File: src/rtl/tdc_cal_sequencer_pkg.sv
// Shared definitions for the TDC calibration sequencer: state encoding,
// default code geometry and the accumulator width derivation.
package tdc_cal_sequencer_pkg;

    typedef enum logic [2:0] {
        ST_IDLE   = 3'd0,
        ST_RST    = 3'd1,
        ST_SETTLE = 3'd2,
        ST_ARM    = 3'd3,
        ST_DONE   = 3'd4,
        ST_ERR    = 3'd5
    } cal_state_t;

    localparam int CODE_W_DEF = 10;
    localparam int N_LOG2_DEF = 3;
    localparam int TIMER_W    = 8;

    // Accumulator holds 2^n_log2 full-scale codes without wrapping.
    function automatic int acc_width(input int code_w, input int n_log2);
        return code_w + n_log2;
    endfunction

endpackage

File: src/rtl/tdc_cal_timer.sv
// Loadable 8-bit down-counter with zero flag; times both the settle gap
// and the per-sample conversion timeout.
module tdc_cal_timer
    import tdc_cal_sequencer_pkg::*;
(
    input  logic               clk40,
    input  logic               resetn,
    input  logic               load,
    input  logic               dec,
    input  logic [TIMER_W-1:0] load_value,
    output logic               zero
);

    logic [TIMER_W-1:0] count_reg;

    always_ff @(posedge clk40) begin
        if (!resetn) begin
            count_reg <= '0;
        end else if (load) begin
            count_reg <= load_value;
        end else if (dec && (count_reg != '0)) begin
            count_reg <= count_reg - TIMER_W'(1);
        end
    end

    assign zero = (count_reg == '0);

endmodule

File: src/rtl/tdc_cal_sequencer.sv
// Calibration sequencer: sweeps 2^N_LOG2 test-mode TDC conversions,
// averages the returned codes and flags conversions that never return.
module tdc_cal_sequencer
    import tdc_cal_sequencer_pkg::*;
#(
    parameter int CODE_W  = CODE_W_DEF,
    parameter int N_LOG2  = N_LOG2_DEF,
    parameter int SETTLE  = 2,
    parameter int TIMEOUT = 15
) (
    input  logic              clk40,
    input  logic              resetn,
    input  logic              start_cal,
    input  logic              cal_abort,
    input  logic              tdc_valid,
    input  logic [CODE_W-1:0] tdc_code,
    output logic              tdc_enable,
    output logic              tdc_testMode,
    output logic              tdc_autoReset,
    output logic              cal_busy,
    output logic [CODE_W-1:0] cal_mean,
    output logic              cal_done,
    output logic              timeout_err,
    output logic [N_LOG2-1:0] sample_idx
);

    localparam int ACC_W = acc_width(CODE_W, N_LOG2);
    localparam logic [TIMER_W-1:0] SETTLE_LD  = TIMER_W'(SETTLE - 1);
    localparam logic [TIMER_W-1:0] TIMEOUT_LD = TIMER_W'(TIMEOUT - 1);
    localparam logic [N_LOG2-1:0]  IDX_LAST   = {N_LOG2{1'b1}};

    cal_state_t state_reg, state_next;
    logic [ACC_W-1:0]   acc_reg, acc_next;
    logic [N_LOG2-1:0]  idx_reg, idx_next;
    logic [CODE_W-1:0]  mean_reg;
    logic               enable_reg, test_mode_reg, auto_reset_reg;
    logic               busy_reg, done_reg, err_reg;
    logic               err_clr;
    logic               tmr_load, tmr_dec, tmr_zero;
    logic [TIMER_W-1:0] tmr_load_value;

    tdc_cal_timer u_timer (
        .clk40      (clk40),
        .resetn     (resetn),
        .load       (tmr_load),
        .dec        (tmr_dec),
        .load_value (tmr_load_value),
        .zero       (tmr_zero)
    );

    always_comb begin
        state_next     = state_reg;
        acc_next       = acc_reg;
        idx_next       = idx_reg;
        err_clr        = 1'b0;
        tmr_load       = 1'b0;
        tmr_dec        = 1'b0;
        tmr_load_value = '0;
        case (state_reg)
            ST_IDLE: begin
                if (start_cal) begin
                    acc_next   = '0;
                    idx_next   = '0;
                    err_clr    = 1'b1;
                    state_next = ST_RST;
                end
            end
            ST_RST: begin
                tmr_load       = 1'b1;
                tmr_load_value = SETTLE_LD;
                state_next     = ST_SETTLE;
            end
            ST_SETTLE: begin
                if (tmr_zero) begin
                    tmr_load       = 1'b1;
                    tmr_load_value = TIMEOUT_LD;
                    state_next     = ST_ARM;
                end else begin
                    tmr_dec = 1'b1;
                end
            end
            ST_ARM: begin
                // A valid on the final timeout cycle still counts as a sample.
                if (tdc_valid) begin
                    acc_next = acc_reg + ACC_W'(tdc_code);
                    if (idx_reg == IDX_LAST) begin
                        state_next = ST_DONE;
                    end else begin
                        idx_next   = idx_reg + N_LOG2'(1);
                        state_next = ST_RST;
                    end
                end else if (tmr_zero) begin
                    state_next = ST_ERR;
                end else begin
                    tmr_dec = 1'b1;
                end
            end
            ST_DONE: state_next = ST_IDLE;
            ST_ERR:  state_next = ST_IDLE;
            default: state_next = ST_IDLE;
        endcase

        // Abort overrides every transition and freezes the partial data.
        if (cal_abort && (state_reg != ST_IDLE)) begin
            state_next = ST_IDLE;
            acc_next   = acc_reg;
            idx_next   = idx_reg;
            tmr_load   = 1'b0;
            tmr_dec    = 1'b0;
        end
    end

    // Outputs are decoded from the next state so they line up with it.
    always_ff @(posedge clk40) begin
        if (!resetn) begin
            state_reg      <= ST_IDLE;
            acc_reg        <= '0;
            idx_reg        <= '0;
            mean_reg       <= '0;
            enable_reg     <= 1'b0;
            test_mode_reg  <= 1'b0;
            auto_reset_reg <= 1'b0;
            busy_reg       <= 1'b0;
            done_reg       <= 1'b0;
            err_reg        <= 1'b0;
        end else begin
            state_reg      <= state_next;
            acc_reg        <= acc_next;
            idx_reg        <= idx_next;
            enable_reg     <= (state_next == ST_RST) || (state_next == ST_SETTLE)
                              || (state_next == ST_ARM);
            test_mode_reg  <= (state_next == ST_ARM);
            auto_reset_reg <= (state_next == ST_RST);
            busy_reg       <= (state_next != ST_IDLE);
            done_reg       <= (state_next == ST_DONE) || (state_next == ST_ERR);
            if (state_next == ST_DONE) begin
                mean_reg <= acc_next[ACC_W-1:N_LOG2];
            end
            if (state_next == ST_ERR) begin
                err_reg <= 1'b1;
            end else if (err_clr) begin
                err_reg <= 1'b0;
            end
        end
    end

    assign tdc_enable    = enable_reg;
    assign tdc_testMode  = test_mode_reg;
    assign tdc_autoReset = auto_reset_reg;
    assign cal_busy      = busy_reg;
    assign cal_mean      = mean_reg;
    assign cal_done      = done_reg;
    assign timeout_err   = err_reg;
    assign sample_idx    = idx_reg;

endmodule
File: config.mk
export PLATFORM = asap7
export DESIGN_NAME = tdc_cal_sequencer
export DESIGN_NICKNAME = d
export VERILOG_FILES = /design/src/rtl/tdc_cal_sequencer_pkg.sv /design/src/rtl/tdc_cal_timer.sv /design/src/rtl/tdc_cal_sequencer.sv
export SDC_FILE = /design/constraint.sdc
export NUM_CORES = 1
export LEC_CHECK = 0
export BUFFER_PORTS_ARGS = -buffer_cell BUFx2_ASAP7_75t_R
export CAP_MARGIN = 10
export CORE_MARGIN = 0.5
export CORE_UTILIZATION = 40
export CORNER = TC
export DETAILED_ROUTE_END_ITERATION = 10
export GPL_TIMING_DRIVEN = 0
export SYNTH_ARGS = -nofsm -noshare
export SYNTH_HDL_FRONTEND = slang
export SYNTH_SLANG_ARGS = --single-unit
File: constraint.sdc
# times in ps, capacitances in fF
create_clock -name clk40 -period 390 [get_ports clk40]
set_input_delay 19.5 -clock clk40 [delete_from_list [all_inputs] [get_ports clk40]]
set_output_delay 19.5 -clock clk40 [all_outputs]
set_load 2 [all_outputs]
==> run_results.csv, run 1 <==
group,metric,value,unit
setup_path,timing_worst_setup_path_type,"register to register",
clock_tree,clock_tree.buffer_depth,2,
routing,ant_nets,0,
timing,worst_slew_pin_slew,88.4,ps
setup_path,critical_path_peak_fanout,9,
timing,setup_total_negative_slack,0,ps
synth,syn_avg_cell_area,0.123,µm²
timing,slew_viol_final,0,
routing,final_routed_wirelength_across_all_metal_layers,666,µm
setup_path,r2r-start,"state_reg[1]$_SDFF_PN0_",
setup_path,r2r_end,"cal_mean[2]$_SDFFE_PN0P_",
place,pre_cts_slack,46.6,ps
clock_tree,htreeDepth,2,
routing,m3_wirelength,298,µm
finish,leading_cell_type_in_the_layout_fill_and_taps_excluded,"BUFx2",
synth,synth.largest_area_cell,"DFFHQNx1",
clock_tree,cts-resized-gates,0,
clock_tree,post-cts-setup-buffers,0,
global_route,grt_first_pass_wirelength,1.09,mm
place,io_buffer_count,33,
pwr,pwr_density_cell,7980,nW/µm²
synth,ys_ff_latch,42,
global_route,overflow,0,
clock_tree,clkTransAtPathRegs,39,ps
die,initial_core_utilization,41.5,%
timing,hold-worst-slack,6.83,ps
job,cap_viol_max_count,0,
global_route,first_global_vias,2471,
routing,route.layer.m2.wl,303,µm
die,num_rows,35,
routing,routedWlPerCell,1.59,µm
finish,area_growth,13.7,%
place,place.detailed.hpwl,517,µm
clock_tree,tritoncts.num_buffers,5,
synth,synth_fp_nets,322,
die,die_area,115,µm²
setup_path,worst-endpoint-arrival,402,ps
routing,vias_after_detailed_routing,2667,
routing,wl_m4,48,µm
worst_hold_path,holdPathEnd,"state_reg[2]$_SDFF_PN0_",
finish,antenna_cells,0,
global_route,maximum_number_of_pins_on_one_net_before_global_route_repair,13,
die,top_level_ports,34,
synth,netlist_top_cells_area,"DFFHQNx1, NAND2x1, INVx1",
setup_path,critical_path.endpoint_type,"register",
worst_hold_path,min_from,"resetn",
die,floorplan_core_area,90.8,µm²
synth,synth_sequential_area_ratio,32.5,%
synth,synthesis.area,37.7,µm²
outcome,run_status,"finished, final reports clean",
clock_tree,ctsRootBufferMaster,"BUFx2",
routing,detail_route.vias_per_cell,6.37,
finish,commonest_cells_after_routing_fill_and_taps_aside,"BUFx2, INVx1, DFFHQNx1",
timing,post-route-worst-setup-slack,41.9,ps
timing,finalCritPeriodShare,89.2,%
setup_path,start_kind,"register",
timing,final_period_minus_worst_setup_slack,348,ps
finish,number_of_flip_flops_under_the_largest_register_name,13,
finish,post_route_cells_drive_above_1_share,41.0,%
die,die-width,10.7,µm
timing,max_slew_margin,72.4,%
setup_path,critical_path_required,444,ps
synth,asyncSetResetFlopFracSynth,0,%
clock_tree,cts.sinks,42,
synth,synth-warning-count,1,
timing,finalClockSkew,5.02,ps
synth,postSynth.topFlopCell,"DFFHQNx1",
setup_path,worst-r2r-setup-slack,42,ps
global_route,grt_usage,7.57,%
routing,dr.first_iter.drc_count,71,
synth,synth_top_area_share,32.5,%
routing,drc,0,
worst_hold_path,min_path_cells,3,
clock_tree,cts_tree,"built",
pwr,vdd.ir_drop.worst,0.00226,V
place,place.gp.congestion,0.541,
worst_hold_path,hold_path.class,"input port to register",
timing,rsz0062_at_grt,"false",
clock_tree,clkLatencyLatePin,54,ps
synth,synthCells,306,
setup_path,worst_r2r_path_depth,10,
pwr,leakage,39.6,nW
die,floorplan.die.height,10.7,µm
timing,max_clock_freq,2870,MHz
finish,layout.nets,364,
routing,drt_pre_antenna_iters,3,
timing,report.final.hold_viol_count,0,
synth,synth.lib_cells_used.distinct,42,
timing,setup_viol_count_final,0,
==> cell type report <==
class,instances,area (µm²)
Fill cell,480,48.0
Inverter,49,2.22
Tap cell,70,2.04
Buffer,10,0.962
Timing Repair Buffer,35,2.55
Multi-Input combinational cell,205,22.2
Clock buffer,7,0.510
Clock inverter,1,0.0729
Sequential cell,42,12.2
==> worst max-delay path, cell delays in order, from the launching register on <==
cell and delay [ps]:
DFFHQNx1 76, INVx1 28, AND4x1 35, BUFx3 28, OR2x2 31, OA21x2 24
BUFx3 28, INVx2 16, AO21x1 24, OA21x2 25, OA211x2 31
==> synth_stat cells, types with 3 or more instances <==
cell,number
AOI221x1,3
INVx1,45
OR2x2,10
AOI211x1,4
BUFx3,3
NOR2x1,10
OR4x1,5
OAI21x1,7
AND2x2,22
OR3x1,9
XNOR2x2,9
INVx2,3
OA211x2,13
OA21x2,16
BUFx2,4
AND3x1,18
MAJx2,7
AND4x1,3
AOI21x1,7
AO21x1,16
NAND2x1,24
DFFHQNx1,42
==> how the worst max path moves through the flow <==
stage          depth (start not counted)                       end                    start  slack (ps)
2_1_floorplan                         10  cal_mean[3]$_SDFFE_PN0P_  acc_reg[0]$_SDFFE_PN0P_          62
3_3_place_gp                          10  cal_mean[3]$_SDFFE_PN0P_  acc_reg[0]$_SDFFE_PN0P_          48
3_5_place_dp                          10  cal_mean[3]$_SDFFE_PN0P_  acc_reg[0]$_SDFFE_PN0P_          47
4_1_cts                               10  cal_mean[2]$_SDFFE_PN0P_  state_reg[1]$_SDFF_PN0_          42
5_1_grt                               10  cal_mean[2]$_SDFFE_PN0P_  state_reg[0]$_SDFF_PN0_          31
6_report                              10  cal_mean[2]$_SDFFE_PN0P_  state_reg[1]$_SDFF_PN0_          42
==> per-layer routing <==
layer	global-route usage, %	share of wire (%)	up-vias
M7	0	0	-
M4	2.06	7.2	23
M2	19.0	45	1406
M1	-	-	1113
M6	0	0	0
M3	14.2	45	125
M5	1.65	2.4	0
==> logic make-up after synthesis <==
group | after synthesis | share of synthesized area (%)
xor+xnor | 12 | 5.19
buf+inv | 59 | 8.44
compound gates | 77 | 24.1
fa+ha+maj | 8 | 2.98
simple gates | 108 | 26.8
flops | 42 | 32.5
==> stage by stage <==
stage | instances | total power [W] | instance area [µm²] | util (%)
CTS | 418 | 0.000344 | 42.8 | 47.1
finish | 419 | 0.000342 | 42.8 | 47.2
global placement | 409 | 0.000287 | 42.1 | 46.4
floorplan | 306 | 0.000269 | 37.7 | -
detailed placement | 409 | 0.000288 | 42.1 | 46.4
global route | 419 | 0.000355 | 42.8 | 47.2
==> repair_timing <==
item / CTS / global route
hold endpoints to repair: 1 / 1
hold buffers: 1 / 1
endpoints found under the setup margin: 0 / 0
==> where the power goes <==
group | switching, W | internal [W] | leakage [nW] | total [W]
clock | 0.0000413 | 0.0000192 | 0.554 | 0.0000605
sequential | 0.0000102 | 0.000147 | 9.25 | 0.000158
combinational | 0.0000620 | 0.0000618 | 29.8 | 0.000124
total | 0.000114 | 0.000228 | 39.6 | 0.000342
Power figures use the tool's default switching activity.
==> run 2, diff against run 1 <==
clock period = 290 ps   (was 390 ps; I/O delays follow)
==> run 2 against run 1 <==
- flip-flop and latch count unchanged
- the run now ends with setup timing unresolved
- largest power group is now combinational cells
- clock power up 63%
- global-route usage up 0.71 points
- total power up 62%
- first-iteration DRC count down 24%
- critical path depth unchanged
- fmax up 8.4%
- critical endpoint is now cal_mean[3]$_SDFFE_PN0P_
- via count up 9.9%
- sequential share of layout area down 3.7 points
==> run_results.csv, run 2 (synthesis results as in run 1) <==
group,metric,value,unit
global_route,grt_util_m3,16.3,%
finish,layout.nets,419,
setup_path,critical_path_required,335,ps
timing,max_clock_freq,3110,MHz
place,place.gp.congestion,0.519,
global_route,maximum_number_of_pins_on_one_net_before_global_route_repair,13,
pwr,vdd.ir_drop.worst,0.00400,V
job,cap_viol_max_count,0,
outcome,violations,"setup timing",
place,placed_cells_incl_taps,409,
clock_tree,clkLatencyLatePin,55,ps
setup_path,critical_path.endpoint_type,"register",
pwr,switching_power,0.000173,W
finish,fillers,494,
pwr,fin_total_pwr,0.000552,W
clock_tree,ctsRootBufferMaster,"BUFx2",
setup_path,cpPeakStageDelay,66,ps
finish,area_growth,30.5,%
timing,post-route-worst-setup-slack,-31.2,ps
routing,ant_nets,0,
setup_path,worst_r2r_path_depth,10,
finish,commonest_cells_after_routing_fill_and_taps_aside,"BUFx3, BUFx2, DFFHQNx1",
setup_path,critical_path.startpoint,"acc_reg[0]$_SDFFE_PN0P_",
global_route,first_global_vias,2735,
place,place.detailed.hpwl,513,µm
pwr,leakage,52.1,nW
pwr,comb_power_share,44.4,%
die,top_level_ports,34,
clock_tree,cts_tree,"built",
timing,rsz0062_at_grt,"true",
global_route,globalRoutem2Util,20.0,%
setup_path,r2r_end,"cal_mean[3]$_SDFFE_PN0P_",
finish,leading_cell_type_in_the_layout_fill_and_taps_excluded,"BUFx3",
routing,final_routed_wirelength_across_all_metal_layers,737,µm
finish,post_route_cells_drive_above_1_share,51.2,%
worst_hold_path,hold_path.class,"input port to register",
clock_tree,clock_tree.buffer_depth,2,
routing,vias_after_detailed_routing,2932,
timing,worst_slew_pin_slew,90.3,ps
place,placedInstanceArea,42.7,µm²
global_route,overflow,0,
pwr,pwr_density_cell,11200,nW/µm²
finish,antenna_cells,0,
finish,fin_area,49.2,µm²
global_route,globalRoutem4Util,1.84,%
routing,routedWlPerCell,1.55,µm
timing,finalCritPeriodShare,111,%
outcome,run_status,"finished with violations",
die,floorplan_core_area,90.8,µm²
routing,drc,0,
timing,setup_viol_count_final,23,
die,num_rows,35,
routing,detail_route.vias_per_cell,6.19,
place,io_buffer_count,33,
setup_path,worst-r2r-setup-slack,-31,ps
die,floorplan.die.height,10.7,µm
die,die_area,115,µm²
setup_path,critical_path_peak_fanout,2,
routing,drt_pre_antenna_iters,2,
timing,finalClockSkew,5.07,ps
setup_path,start_kind,"register",
setup_path,r2r-start,"acc_reg[0]$_SDFFE_PN0P_",
clock_tree,htreeDepth,2,
timing,final_period_minus_worst_setup_slack,321,ps
clock_tree,clkTransAtPathRegs,39,ps
setup_path,cp.depth,10,
finish,final_cell_count_without_fillers,474,
global_route,globalRoute.busiestLayer,"M2",
timing,max_slew_margin,71.8,%
routing,dr.first_iter.drc_count,54,
global_route,grt_first_pass_wirelength,1.20,mm
pwr,power.share.switching,31.4,%
die,initial_core_utilization,41.5,%
timing,slew_viol_final,0,
pwr,share_seq_of_total_power,37.7,%
setup_path,cp_top_family,"compound AO/OA/AOI/OAI gates",
global_route,grt_usage,8.28,%
setup_path,chain_of_cells_forming_the_critical_path,"NOR2x1 -> FAx1 -> INVx1 -> MAJx2 -> AO221x1 -> NAND2x1 -> XNOR2x2 -> OAI21x1 -> AO21x1 -> OA211x2",
pwr,p_int,0.000379,W
finish,number_of_flip_flops_under_the_largest_register_name,13,
die,die-width,10.7,µm
setup_path,cp-endpoint,"cal_mean[3]$_SDFFE_PN0P_",
setup_path,critPathSlowestCell,"DFFHQNx1",
clock_tree,tritoncts.num_buffers,5,
timing,report.final.hold_viol_count,0,
clock_tree,cts.sinks,42,
setup_path,cp_num_buf_inv,1,
setup_path,worst-endpoint-arrival,366,ps
setup_path,timing_worst_setup_path_type,"register to register",
pwr,share_clk_of_total_power,17.9,%
-- run 2: changes by cell type in the layout (fill, tap and decap cells not counted), moves of 2 or more --
cell and delta:
INVx1 -4, AND3x1 -2, INVx2 +2, BUFx3 +44, NAND2x1 -2, NAND2x2 +2, BUFx6f +10
-- run 2: power by group through the flow --
stage	logic, W	clock network, W	registers [W]
2_1_floorplan	0.000150	0	0.000220
3_3_place_gp	0.000173	0	0.000221
3_5_place_dp	0.000173	0	0.000221
4_1_cts	0.000235	0.000100	0.000208
5_1_grt	0.000256	0.000105	0.000209
6_report	0.000245	0.0000989	0.000208
-- run 2: worst min-delay path by stage --
stage	start	to	slack [ps]	cells after the start
finish	tdc_code[0]	acc_reg[0]$_SDFFE_PN0P_	2	3
global route	tdc_code[0]	acc_reg[0]$_SDFFE_PN0P_	0.9	3
CTS	tdc_code[0]	acc_reg[0]$_SDFFE_PN0P_	1	3
detailed placement	resetn	state_reg[2]$_SDFF_PN0_	51	2
global placement	resetn	state_reg[2]$_SDFF_PN0_	52	2
floorplan	resetn	state_reg[2]$_SDFF_PN0_	18	1
-- run 2: layout make-up --
cell class | count | area (µm²) | area share, %
multi-input combinational | 205 | 22.8 | 46.3
timing repair buffer | 91 | 7.90 | 16.1
clock buffer | 8 | 0.758 | 1.54
tap | 70 | 2.04 | 4.15
sequential | 42 | 12.2 | 24.9
buffer | 9 | 1.14 | 2.31
inverter | 49 | 2.32 | 4.72
-- run 2: stage by stage --
| stage | util, % | worst slack [ps] | setup TNS (ps) | hold WS, ps |
|---|---|---|---|---|
| after global routing | 54.1 | -40.3 | -647 | 0.897 |
| final | 54.1 | -31.2 | -448 | 2.11 |
| after floorplan | - | -35.4 | -303 | 18.3 |
| after detailed placement | 47.0 | -51.8 | -737 | 51.2 |
| after global placement | 47.0 | -49.6 | -749 | 52.0 |
| after CTS | 53.4 | -33.4 | -450 | 1.47 |
-- run 2: timing repair --
item,4_1_cts,5_1_grt
pin swaps,30,15
setup buffers,47,8
setup endpoints to repair,30,27
gates resized for setup,12,0
hold buffers,3,0
cloned,0,0
endpoints found under the hold margin,4,0
-- run 2: per-layer routing --
metal | vias up | wire length (µm)
M1 | 1222 | -
M2 | 1577 | 329
M3 | 106 | 346
M4 | 27 | 41
M5 | 0 | 20
M6 | 0 | 0
M7 | - | 0
-- run 2: worst register-to-register path, stage by stage (launching register included) --
cell and delay [ps]:
DFFHQNx1 66, NOR2x1 20, FAx1 31, INVx1 13
MAJx2 29, AO221x1 31, NAND2x1 18, XNOR2x2 41
OAI21x1 13, AO21x1 23, OA211x2 27
==> run 3, diff against run 2 <==
clock period = 320 ps   (was 290 ps; I/O delays follow)
==> run 3 against run 2 <==
- the run still ends with setup timing unresolved
- die area is the same
- sequential power fell by 9.6%
- global-route usage is 0.26 points lower
- first-iteration DRC count up 11%
- clock power shrank 21%
- via count fell by 3.5%
- non-clock buffer count down 20
- sequential share of layout area is 1.5 points higher
- clock skew is 0.41 ps higher
- hold slack gained 0.21 ps
- critical path type unchanged
- critical endpoint unchanged
==> run_results.csv, run 3 (synthesis results as in run 1) <==
group,metric,value,unit
outcome,run_status,"finished with violations",
outcome,violations,"setup timing",
routing,dr.first_iter.drc_count,60,
finish,layout.nets,399,
pwr,share_clk_of_total_power,17.3,%
timing,finalCritPeriodShare,101,%
clock_tree,clkTransAtPathRegs,40,ps
global_route,grt_usage,8.02,%
routing,final_routed_wirelength_across_all_metal_layers,708,µm
clock_tree,ctsRootBufferMaster,"BUFx2",
timing,finalClockSkew,5.47,ps
pwr,leakage,46.6,nW
timing,post-route-worst-setup-slack,-3.72,ps
finish,area_growth,22.9,%
pwr,comb_power_share,40.9,%
die,initial_core_utilization,41.5,%
routing,detail_route.vias_per_cell,6.23,
worst_hold_path,min_from,"tdc_code[0]",
routing,drc,0,
pwr,pwr_density_cell,9740,nW/µm²
finish,commonest_cells_after_routing_fill_and_taps_aside,"BUFx2, DFFHQNx1, INVx1",
setup_path,worst-r2r-setup-slack,-4,ps
global_route,grt_first_pass_wirelength,1.15,mm
global_route,overflow,0,
global_route,first_global_vias,2594,
routing,drt_pre_antenna_iters,3,
setup_path,r2r_end,"cal_mean[3]$_SDFFE_PN0P_",
die,die_area,115,µm²
place,place.detailed.hpwl,514,µm
worst_hold_path,min_path_cells,3,
timing,report.final.hold_viol_count,0,
routing,routedWlPerCell,1.56,µm
timing,max_slew_margin,72.8,%
pwr,p_int,0.000302,W
routing,ant_nets,0,
worst_hold_path,holdPathEnd,"acc_reg[0]$_SDFFE_PN0P_",
clock_tree,htreeDepth,2,
die,floorplan.die.height,10.7,µm
timing,max_clock_freq,3090,MHz
finish,antenna_cells,0,
finish,leading_cell_type_in_the_layout_fill_and_taps_excluded,"BUFx2",
setup_path,critPathSlowestCell,"DFFHQNx1",
setup_path,chain_of_cells_forming_the_critical_path,"NOR2x1 -> FAx1 -> INVx1 -> MAJx2 -> AO221x1 -> NAND2x1 -> XNOR2x2 -> OAI21x1 -> AO21x1 -> OA211x2",
global_route,maximum_number_of_pins_on_one_net_before_global_route_repair,14,
worst_hold_path,hold_path.class,"input port to register",
clock_tree,cts.sinks,42,
pwr,vdd.ir_drop.worst,0.00288,V
die,die-width,10.7,µm
pwr,share_seq_of_total_power,41.8,%
place,placedInstanceArea,42.1,µm²
pwr,fin_total_pwr,0.000451,W
die,floorplan_core_area,90.8,µm²
setup_path,start_kind,"register",
setup_path,timing_worst_setup_path_type,"register to register",
setup_path,worst-endpoint-arrival,372,ps
timing,final_period_minus_worst_setup_slack,324,ps
die,top_level_ports,34,
routing,vias_after_detailed_routing,2828,
setup_path,critical_path.endpoint_type,"register",
finish,post_route_cells_drive_above_1_share,48.4,%
clock_tree,clock_tree.buffer_depth,2,
pwr,switching_power,0.000149,W
clock_tree,clkLatencyLatePin,56,ps
setup_path,critical_path_peak_fanout,3,
timing,rsz0062_at_grt,"true",
clock_tree,cts_tree,"built",
setup_path,cpPeakStageDelay,70,ps
clock_tree,tritoncts.num_buffers,5,
place,place.gp.congestion,0.545,
finish,fin_area,46.3,µm²
setup_path,critical_path_required,369,ps
timing,worst_slew_pin_slew,86.9,ps
pwr,power.share.switching,33.1,%
finish,number_of_flip_flops_under_the_largest_register_name,13,
timing,slew_viol_final,0,
timing,setup_viol_count_final,5,
setup_path,r2r-start,"acc_reg[0]$_SDFFE_PN0P_",
die,num_rows,35,
job,cap_viol_max_count,0,
place,io_buffer_count,33,
setup_path,worst_r2r_path_depth,10,
run 3: cell types whose count changed in the layout (fill, tap and decap cells not counted), sizes merged:
cell / delta
BUF: -22
INV: +2
run 3: how the worst max path moves through the flow:
stage,from,to,slack (ps),cells after the start
4_1_cts,acc_reg[1]$_SDFFE_PN0P_,cal_mean[3]$_SDFFE_PN0P_,-11,10
2_1_floorplan,acc_reg[0]$_SDFFE_PN0P_,cal_mean[3]$_SDFFE_PN0P_,-5,10
3_3_place_gp,state_reg[1]$_SDFF_PN0_,cal_mean[2]$_SDFFE_PN0P_,-21,10
3_5_place_dp,acc_reg[0]$_SDFFE_PN0P_,cal_mean[3]$_SDFFE_PN0P_,-23,10
5_1_grt,acc_reg[0]$_SDFFE_PN0P_,cal_mean[3]$_SDFFE_PN0P_,-16,10
6_report,acc_reg[0]$_SDFFE_PN0P_,cal_mean[3]$_SDFFE_PN0P_,-4,10
run 3: worst max-delay path, delay by kind of cell (launching register included):
kind | cells | cell delay, ps
buffers and inverters | 1 | 14
xor gates and xnor gates | 1 | 40
DFF | 1 | 70
and+or+nand+nor | 2 | 39
AOI/OAI and AO/OA | 4 | 92
adders and majority gates | 2 | 60
run 3: layout make-up:
type | instances | area, µm²
buffer | 9 | 1.02
clock buffer | 6 | 0.481
clock inverter | 2 | 0.146
fill | 516 | 44.5
inverter | 49 | 2.29
multi-input combinational | 205 | 22.4
sequential | 42 | 12.2
tap | 70 | 2.04
timing repair buffer | 71 | 5.69
run 3: stage by stage:
step	utilization, %	setup WS (ps)	std cells	hold WS [ps]	TNS (ps)
floorplan	-	-5.42	306	19.8	-5.42
global placement	46.4	-21.5	409	51.9	-185
detailed placement	46.4	-22.8	409	51.6	-205
CTS	48.9	-10.5	436	1.32	-36.6
global route	51.0	-16.5	454	0.624	-105
finish	51.0	-3.72	454	2.32	-10.8
run 3: repair_timing:
| action | 4_1_cts | 5_1_grt |
|---|---|---|
| endpoints found under the hold margin | 3 | 0 |
| pin swaps | 14 | 13 |
| hold buffers | 3 | 0 |
| gates resized for setup | 2 | 9 |
| setup endpoints to repair | 24 | 19 |
| setup buffers | 16 | 19 |
run 3: power groups by stage:
stage	Sequential, W	Clock (W)	Combinational [W]
2_1_floorplan	0.000198	0	0.000130
3_3_place_gp	0.000200	0	0.000151
3_5_place_dp	0.000200	0	0.000151
4_1_cts	0.000188	0.0000790	0.000169
5_1_grt	0.000189	0.0000835	0.000195
6_report	0.000188	0.0000780	0.000185
run 3: per-layer routing:
metal | vias to the layer above | wire, µm | track usage (%)
M1 | 1184 | - | -
M2 | 1498 | 303 | 20.1
M3 | 121 | 331 | 15.3
M4 | 25 | 57 | 2.06
M5 | 0 | 15 | 1.68
M6 | 0 | 0 | 0
M7 | - | 0 | 0
